===== src/rtl/stream_mux_pkg.sv =====
// Shared sizing helpers for the stream mux: select width and reset pointer.
package stream_mux_pkg;

  function automatic int sel_w(input int n);
    return (n <= 2) ? 1 : $clog2(n);
  endfunction

  // Pointer parks on the last channel so the first search starts at channel 0.
  function automatic int rst_ptr(input int n);
    return n - 1;
  endfunction

endpackage


===== src/rtl/stream_mux_rr_arbiter.sv =====
// Combinational rotating-priority arbiter, zero latency; searches from ptr+1 (advance=1) or from ptr.
// No backpressure of its own: the caller qualifies grant with its load enable.
module rr_arbiter
  import stream_mux_pkg::*;
#(
  parameter int N = 3,
  localparam int SW = sel_w(N)
) (
  input  logic [N-1:0]  req_i,
  input  logic [SW-1:0] ptr_i,
  input  logic          advance_i,
  output logic [N-1:0]  grant_o,
  output logic [SW-1:0] idx_o
);

  int            c;
  logic [SW-1:0] cidx;
  logic          found;

  always_comb begin
    grant_o = '0;
    idx_o   = '0;
    found   = 1'b0;
    c       = 0;
    cidx    = '0;
    for (int k = 0; k < N; k++) begin
      c    = (int'(ptr_i) + int'(advance_i) + k) % N;
      cidx = SW'(c);
      if (!found && req_i[cidx]) begin
        grant_o[cidx] = 1'b1;
        idx_o         = cidx;
        found         = 1'b1;
      end
    end
  end

endmodule


===== src/rtl/stream_mux_rr.sv =====
// N_IN-to-1 stream mux, round-robin or forced select; macro STREAM_MUX_PKT_LOCK_EN adds packet locking.
// Output registered (1 cycle, 1 beat/cycle); every in_ready drops while an output beat is held.
module stream_mux_rr
  import stream_mux_pkg::*;
#(
  parameter int WIDTH = 8,
  parameter int N_IN  = 3,
  localparam int SEL_W = sel_w(N_IN)
) (
  input  logic             clk,
  input  logic             rst_n,
  input  logic [WIDTH-1:0] in_data [N_IN-1:0],
  input  logic [N_IN-1:0]  in_valid,
  input  logic [N_IN-1:0]  in_last,
  output logic [N_IN-1:0]  in_ready,
  input  logic             force_en,
  input  logic [SEL_W-1:0] force_sel,
  output logic [WIDTH-1:0] out_data,
  output logic             out_valid,
  output logic             out_last,
  output logic [SEL_W-1:0] out_sel,
  input  logic             out_ready
);

  localparam logic [SEL_W-1:0] PTR_RST = SEL_W'(rst_ptr(N_IN));

  logic [SEL_W-1:0] ptr_q, ptr_d;
  logic [SEL_W-1:0] out_sel_q, out_sel_d;
  logic [WIDTH-1:0] out_data_q, out_data_d;
  logic             out_valid_q, out_valid_d;
  logic             out_last_q, out_last_d;

  logic [N_IN-1:0]  tgt_mask, arb_req, grant;
  logic [SEL_W-1:0] tgt, arb_ptr, arb_idx;
  logic             pinned, upd_ptr, ld, xfer;

`ifdef STREAM_MUX_PKT_LOCK_EN
  logic             lock_q, lock_d;
  logic [SEL_W-1:0] lock_ch_q, lock_ch_d;

  // An open packet overrides both modes until its last beat transfers.
  assign pinned  = force_en || lock_q;
  assign tgt     = lock_q ? lock_ch_q : force_sel;
  assign upd_ptr = !force_en || lock_q;
`else
  assign pinned  = force_en;
  assign tgt     = force_sel;
  assign upd_ptr = !force_en;
`endif

  // An out-of-range target matches no channel, so nothing is granted.
  always_comb begin
    tgt_mask = '0;
    for (int i = 0; i < N_IN; i++) tgt_mask[i] = (tgt == SEL_W'(i));
  end

  assign arb_req = pinned ? (in_valid & tgt_mask) : in_valid;
  assign arb_ptr = pinned ? tgt : ptr_q;

  rr_arbiter #(.N(N_IN)) u_arb (
    .req_i    (arb_req),
    .ptr_i    (arb_ptr),
    .advance_i(!pinned),
    .grant_o  (grant),
    .idx_o    (arb_idx)
  );

  assign ld       = !out_valid_q || out_ready;
  assign in_ready = rst_n ? (grant & {N_IN{ld}}) : '0;
  assign xfer     = |in_ready;

  always_comb begin
    ptr_d       = ptr_q;
    out_data_d  = out_data_q;
    out_last_d  = out_last_q;
    out_sel_d   = out_sel_q;
    out_valid_d = out_valid_q;
`ifdef STREAM_MUX_PKT_LOCK_EN
    lock_d      = lock_q;
    lock_ch_d   = lock_ch_q;
`endif
    if (xfer) begin
      out_valid_d = 1'b1;
      out_data_d  = in_data[arb_idx];
      out_last_d  = in_last[arb_idx];
      out_sel_d   = arb_idx;
      if (upd_ptr) ptr_d = arb_idx;
`ifdef STREAM_MUX_PKT_LOCK_EN
      lock_d    = !in_last[arb_idx];
      lock_ch_d = arb_idx;
`endif
    end else if (out_ready) begin
      out_valid_d = 1'b0;
    end
  end

  always_ff @(posedge clk or negedge rst_n) begin
    if (!rst_n) begin
      ptr_q       <= PTR_RST;
      out_data_q  <= '0;
      out_last_q  <= 1'b0;
      out_sel_q   <= '0;
      out_valid_q <= 1'b0;
`ifdef STREAM_MUX_PKT_LOCK_EN
      lock_q      <= 1'b0;
      lock_ch_q   <= '0;
`endif
    end else begin
      ptr_q       <= ptr_d;
      out_data_q  <= out_data_d;
      out_last_q  <= out_last_d;
      out_sel_q   <= out_sel_d;
      out_valid_q <= out_valid_d;
`ifdef STREAM_MUX_PKT_LOCK_EN
      lock_q      <= lock_d;
      lock_ch_q   <= lock_ch_d;
`endif
    end
  end

  assign out_data  = out_data_q;
  assign out_last  = out_last_q;
  assign out_sel   = out_sel_q;
  assign out_valid = out_valid_q;

endmodule


===== config.mk =====
export PLATFORM = ihp-sg13g2
export DESIGN_NAME = stream_mux_rr
export DESIGN_NICKNAME = d
export VERILOG_FILES = /design/src/rtl/stream_mux_pkg.sv /design/src/rtl/stream_mux_rr_arbiter.sv /design/src/rtl/stream_mux_rr.sv
export SDC_FILE = /design/constraint.sdc
export NUM_CORES = 1
export LEC_CHECK = 0
export ABC_AREA = 1
export BUFFER_PORTS_ARGS = -buffer_cell sg13g2_buf_2
export CORE_ASPECT_RATIO = 1.2
export CORE_UTILIZATION = 30
export DETAILED_ROUTE_END_ITERATION = 8
export PLACE_DENSITY = 0.51
export SLEW_MARGIN = 0
export SYNTH_ARGS = -nofsm -noshare
export SYNTH_HDL_FRONTEND = slang
export SYNTH_HIERARCHICAL = 1
export SYNTH_SLANG_ARGS = --single-unit

===== constraint.sdc =====
create_clock -name clk -period 3.5 [get_ports clk]
set_input_delay 0.175 -clock clk [delete_from_list [all_inputs] [get_ports clk]]
set_output_delay 0.175 -clock clk [all_outputs]
set_load 0.03 [all_outputs]

==> results of run 1 <==
-- per-layer routing --
metal / routed length [um] / global-route usage, % / up-vias
Metal1: - / - / 675
Metal2: 2633 / 12.66 / 575
Metal3: 2341 / 8.268 / 27
Metal4: 65 / 0 / 0
Metal5: 0 / 0 / -
-- power by group --
part | internal (mW) | switching [mW] | total (mW)
clock network | 0.0316 | 0.0310 | 0.0629
registers | 0.327 | 0.0268 | 0.354
logic | 0.143 | 0.267 | 0.410
total | 0.501 | 0.325 | 0.826
-- worst max-delay path, stage by stage, from the launching register on --
cell and delay [ns]:
dfrbpq_1 0.19, o21ai_1 0.20, inv_1 0.10, nand3_1 0.05, nand2_1 0.11, nand3_1 0.07
nand3_1 0.21, nand3_1 0.10, nand2_1 0.13, inv_1 0.13, buf_1 0.17, nand2_1 0.09
buf_1 0.16, o21ai_1 0.19, nand2_1 0.08, o21ai_1 0.04
-- worst min-delay path by stage --
| stage | start | end | slack (ns) | cells past startpoint |
|---|---|---|---|---|
| global route | out_ready | out_valid | 0.22 | 3 |
| global placement | ptr_q[0] | ptr_q[0] | 0.29 | 2 |
| detailed placement | ptr_q[0] | ptr_q[0] | 0.29 | 2 |
| CTS | out_ready | out_valid | 0.22 | 3 |
| finish | out_ready | out_valid | 0.23 | 3 |
| floorplan | rst_n | out_data[0] | 0.27 | 0 |
-- stage by stage --
stage	std cells	util, %	total power [mW]	hold slack [ns]
2_1_floorplan	177	-	0.6494	0.2658
3_3_place_gp	230	38.04	0.7734	0.2864
3_5_place_dp	230	38.04	0.7694	0.2895
4_1_cts	233	38.71	0.8320	0.2228
5_1_grt	233	38.71	0.8856	0.2231
6_report	233	38.71	0.8265	0.2261
-- cell type report --
cell class,count,area [um2],share of cell area [%]
inverters,35,206.8,8.207
repair buffers,60,526.2,20.88
flip-flops and latches,14,685.8,27.21
multi-input cells,121,1058,41.97
clock buffers,3,43.55,1.728
-- sequential cells by signal, indices dropped and copies added (netlist names) --
| signal | cells |
|---|---|
| out_data | 8 |
| out_sel | 2 |
| ptr_q | 2 |
| out_last | 1 |
| out_valid | 1 |
-- kinds of logic after synthesis --
kind of cell	Yosys count
buffers and inverters	42
flip-flops	14
AO/OA/AOI/OAI	27
AND/OR/NAND/NOR	94
-- layout by cell type, fill, tap and decap left out --
cell / n
buf_1: 10
a21oi_2: 1
nand2_2: 4
and3_1: 1
inv_4: 3
o21ai_1: 22
nor2_1: 4
a21o_1: 2
nand3_1: 27
inv_1: 32
buf_2: 50
a21oi_1: 2
nand2_1: 31
nand2b_1: 18
buf_4: 3
nor3_1: 3
nor2b_1: 6
dfrbpq_1: 14
==> impl_metrics.csv, run 1 <==
group,metric,value,unit
run_status,status,"completed",
pwr,peakVddDrop,0.001661,V
critical_path,critical_path_class,"reg -> reg",
sta,setup_slack,1.370,ns
layout,synthToLayoutAreaGrowth,23.91,%
detailed_routing,remaining_drc_errors,0,
layout,diodes,0,
clock_network,postCtsHoldBufs,0,
clock_network,htreeDepth,1,
clock_network,postCtsSetupRepairBufs,0,
grt,grt_usage,5.094,%
grt,grt_pass1_vias,1294,
clock_network,cts_buffer_depth,2,
die,die_area,13790,um2
sta,hold_viol,0,
yosys,synth_warnings,4,
critical_path,rr_worst_depth,15,
layout,nets,271,
placement,place_area,2477,um2
placement,port_buffers,50,
placement,dp_worst_setup_slack,1.248,ns
run,cap_violations,0,
pwr,powerDensity,327.9,nW/um2
yosys,syn_inst,177,
yosys,synth_cell_type_count,17,
yosys,synth_mux_area_share,0,%
sta,rsz0062_at_grt,"false",
yosys,synth_comb_area_leader,"simple AND/OR/NAND/NOR gates",
detailed_routing,wl,5.040,mm
sta,fin_crit_sh,60.87,%
die,initial_core_util,31.24,%
clock_network,clk_pin_slew_worst_paths,0.05,ns
grt,grt_first_pass_wirelength,7.840,mm
detailed_routing,drt_iter0_markers,85,
critical_path,end_kind,"flip-flop",
sta,finalClockSkew,0.001540,ns
detailed_routing,num_vias,1277,
clock_network,clock_latency,0.17,ns
yosys,synth_compound_area_share,12.67,%
clock_network,clock-sinks,14,
die,tap-cell-count,0,
sta,slew_violations,0,
sta,slew_headroom,91.09,%
yosys,synth_area,2034,um2
critical_path,cp.arrival,2.18,ns
yosys,synth-simple-area-share,39.34,%
yosys,synthXorXnorAreaFrac,0,%
critical_path,cp-startpoint,"ptr_q[1]",
clock_network,cts_tree,"built",
detailed_routing,ant_nets,0,
clock_network,cts_resized,0,
layout,design_area,2520,um2
die,ios,51,
pwr,p_leak,256.8,nW
clock_network,root_buffer,"buf_4",
placement,dpl.hpwl,4.264,mm
yosys,yosysMostFrequentCell,"inv_1",
critical_path,required,3.55,ns
sta,drv_fanout,0,
critical_path,endpoint,"out_last",
placement,routabilityCongestion,0.5509,
layout,fill_cells,450,
yosys,yosysSeqAreaShare,33.72,%
yosys,syn_nets,213,
grt,grt_overflow,0,
die,fp.dieH,125.2,um
layout,final_layout_size_suffix_gt1_share,26.18,%
yosys,synth-seq-cells,14,
detailed_routing,wire_per_inst,21.63,um
grt,grt_max_degree,9,
yosys,synthFlopType,"dfrbpq_1",
detailed_routing,drt_first_pass_iters,4,
worst_hold_path,worstHoldPathType,"in -> reg",
clock_network,numCtsBuffers,3,
critical_path,startpoint_type,"flip-flop",
die,coreArea,6510,um2
critical_path,r2r_end,"out_last",
grt,antenna_found_initial,0,
die,die_w,110.2,um
sta,layout_min_cycle_time,2.130,ns
sta,finalSetupTns,0,ns
yosys,synth_largest_area_cell,"dfrbpq_1",
detailed_routing,avgViaCountPerCell,5.481,
die,rows,23,
critical_path,r2r-start,"ptr_q[1]",
critical_path,reg2reg_slack,1.37,ns
yosys,synthTopCellsByArea,"dfrbpq_1 (34%), nand3_1 (12%), nand2_1 (11%)",
yosys,synth.avg_cell_area,11.49,um2
yosys,yosys-top-cells-count,"inv_1 (32), nand2_1 (31), nand3_1 (27)",
yosys,yosys.area.top_type_share,33.72,%
sta,setup_viol,0,
sta,worstMarginPinSlew,0.2235,ns
critical_path,worst-path-max-fanout,8,
sta,max_freq,469.4,MHz
No activity file was read; power rests on OpenSTA's default activity.
==> run 2, diff against run 1 <==
Settings changed: ABC_AREA 1 to 0, PLACE_DENSITY 0.51 to 0.54.
Clock period 3.5 ns to 1.8 ns, I/O delays scaled along.
==> impl_metrics.csv, run 2 <==
group,metric,value,unit
run_status,status,"completed",
run,cap_violations,0,
detailed_routing,num_vias,861,
detailed_routing,drt-metal2-wl,2.015,mm
critical_path,cp.arrival,1.65,ns
yosys,syn_inst,106,
worst_hold_path,worstHoldPathType,"in -> async",
yosys,yosysMostFrequentCell,"mux2_1",
yosys,synthTopCellsByArea,"dfrbpq_1 (37%), mux2_1 (30%), nor2b_1 (6.4%)",
placement,place_area,2299,um2
pwr,peakVddDrop,0.004333,V
layout,final_util,39.83,%
sta,slew_violations,0,
detailed_routing,ant_nets,0,
layout,synthToLayoutAreaGrowth,28.29,%
die,die_area,12840,um2
placement,dpl.hpwl,3.355,mm
detailed_routing,wl_metal3,1.958,mm
die,coreArea,5908,um2
detailed_routing,wl,3.995,mm
clock_network,clk_pin_slew_worst_paths,0.05,ns
die,die_w,106.4,um
yosys,synth.avg_cell_area,17.31,um2
yosys,synth_warnings,4,
detailed_routing,remaining_drc_errors,0,
layout,diodes,0,
clock_network,numCtsBuffers,3,
clock_network,root_buffer,"buf_4",
sta,setup_slack,0.2183,ns
critical_path,end_kind,"flip-flop",
die,fp.dieH,120.7,um
yosys,yosys.area.top_type_share,37.39,%
yosys,syn_nets,142,
clock_network,clock_latency,0.17,ns
sta,layout_min_cycle_time,1.582,ns
sta,hold_viol,0,
yosys,yosys-top-cells-count,"mux2_1 (30), dfrbpq_1 (14), nor2b_1 (13)",
detailed_routing,metal4RoutedLength,21,um
clock_network,cts_buffer_depth,2,
critical_path,critical_path_class,"reg -> reg",
yosys,synth_cell_type_count,24,
clock_network,cts_tree,"built",
sta,setup_viol,0,
sta,worstMarginPinSlew,0.2697,ns
pwr,p_leak,232.7,nW
grt,grt_pass1_vias,980,
yosys,yosysSeqAreaShare,37.39,%
grt,grt_overflow,0,
detailed_routing,top_layer,"Metal4",
sta,slew_headroom,89.24,%
detailed_routing,drt_iter0_markers,25,
grt,grt_usage,4.382,%
critical_path,worst-path-max-fanout,8,
layout,fill_cells,393,
grt,grt_max_degree,9,
clock_network,postCtsHoldBufs,0,
detailed_routing,wire_per_inst,24.81,um
yosys,synth_largest_area_cell,"dfrbpq_1",
die,tap-cell-count,0,
sta,fin_crit_sh,87.87,%
yosys,synth-seq-cells,14,
layout,final_layout_size_suffix_gt1_share,40.99,%
layout,largest_reg_flops,8,
pwr,powerDensity,477.8,nW/um2
critical_path,reg2reg_slack,0.22,ns
sta,finalClockSkew,0.004127,ns
die,initial_core_util,31.05,%
grt,grt_first_pass_wirelength,6.249,mm
clock_network,postCtsSetupRepairBufs,0,
grt,antenna_found_initial,0,
yosys,synth_area,1834,um2
detailed_routing,avgViaCountPerCell,5.348,
yosys,synthFlopType,"dfrbpq_1",
placement,routabilityCongestion,0.5644,
layout,layout_common_cells,"buf_2 (52), mux2_1 (30), dfrbpq_1 (14), nor2b_1 (12), inv_1 (7)",
layout,nets,199,
critical_path,startpoint_type,"flip-flop",
sta,drv_fanout,0,
sta,finalSetupTns,0,ns
detailed_routing,drt_first_pass_iters,3,
layout,design_area,2353,um2
die,ios,51,
die,rows,22,
sta,rsz0062_at_grt,"false",
clock_network,htreeDepth,1,
placement,port_buffers,50,
clock_network,clock-sinks,14,
sta,max_freq,632.2,MHz
critical_path,required,1.86,ns
layout,layout.cells.most_common,"buf_2",
sta,hold_slack,0.1723,ns
placement,dp_worst_setup_slack,0.07895,ns
-- run 2: cell count changes in the layout (fill, tap and decap cells not counted), moves of 17 or more --
cell | before | now
mux2_1 | 0 | 30
nand2_1 | 31 | 2
nand3_1 | 27 | 0
inv_1 | 32 | 7
nand2b_1 | 18 | 1
o21ai_1 | 22 | 5
-- run 2: final timing paths --
| kind | startpoint | end | cells past startpoint |
|---|---|---|---|
| max in group asynchronous | rst_n | out_data[2] | 2 |
| max reg2reg | ptr_q[1] | out_data[3] | 10 |
| min in group clk | out_ready | out_valid | 3 |
| max | ptr_q[1] | out_data[3] | 10 |
| min reg2reg | out_data[7] | out_data[7] | 1 |
| min | rst_n | out_data[4] | 1 |
-- run 2: final cells by class --
class,count,area (um2),share of cell area (%)
timing repair buffer,58,531.6,22.59
clock buffer,3,43.55,1.850
sequential,14,685.8,29.14
multi-input combinational,79,1054,44.80
inverter,7,38.10,1.619
-- run 2: repair_timing --
action	4_1_cts	5_1_grt
hold endpoints to repair	0	0
resized for setup	0	2
setup endpoints to repair	0	9
-- run 2: power by group --
part / switching, mW / internal, mW / total [mW]
clock network: 0.0615 / 0.0615 / 0.123
registers: 0.0331 / 0.560 / 0.594
logic: 0.204 / 0.204 / 0.408
-- run 2: per-stage QoR --
stage,total power [mW],instances
floorplan,0.8725,106
global placement,1.008,158
detailed placement,1.013,158
CTS,1.135,161
global route,1.182,161
finish,1.124,161
-- run 2: layer usage --
layer   global-route usage, %  vias up
Metal5                      0        -
Metal1                      -      486
Metal2                  9.973      367
Metal4                      0        0
Metal3                  7.764        8
-- run 2: worst max-delay path, cell delays in order, from the launching register on --
cell and delay [ns]:
dfrbpq_1 0.20, o21ai_1 0.14, nand2b_2 0.17, nand2_2 0.06, a21oi_1 0.08, nor3_2 0.17
buf_8 0.13, buf_2 0.12, mux2_1 0.18, mux2_1 0.11, mux2_1 0.11
-- run 2: kinds of logic after synthesis --
group,count (synthesis),synth area share (%)
buffers and inverters,13,5.737
muxes,32,31.85
AOI/OAI and AO/OA,10,5.737
and+or+nand+nor,37,19.29
DFF,14,37.39
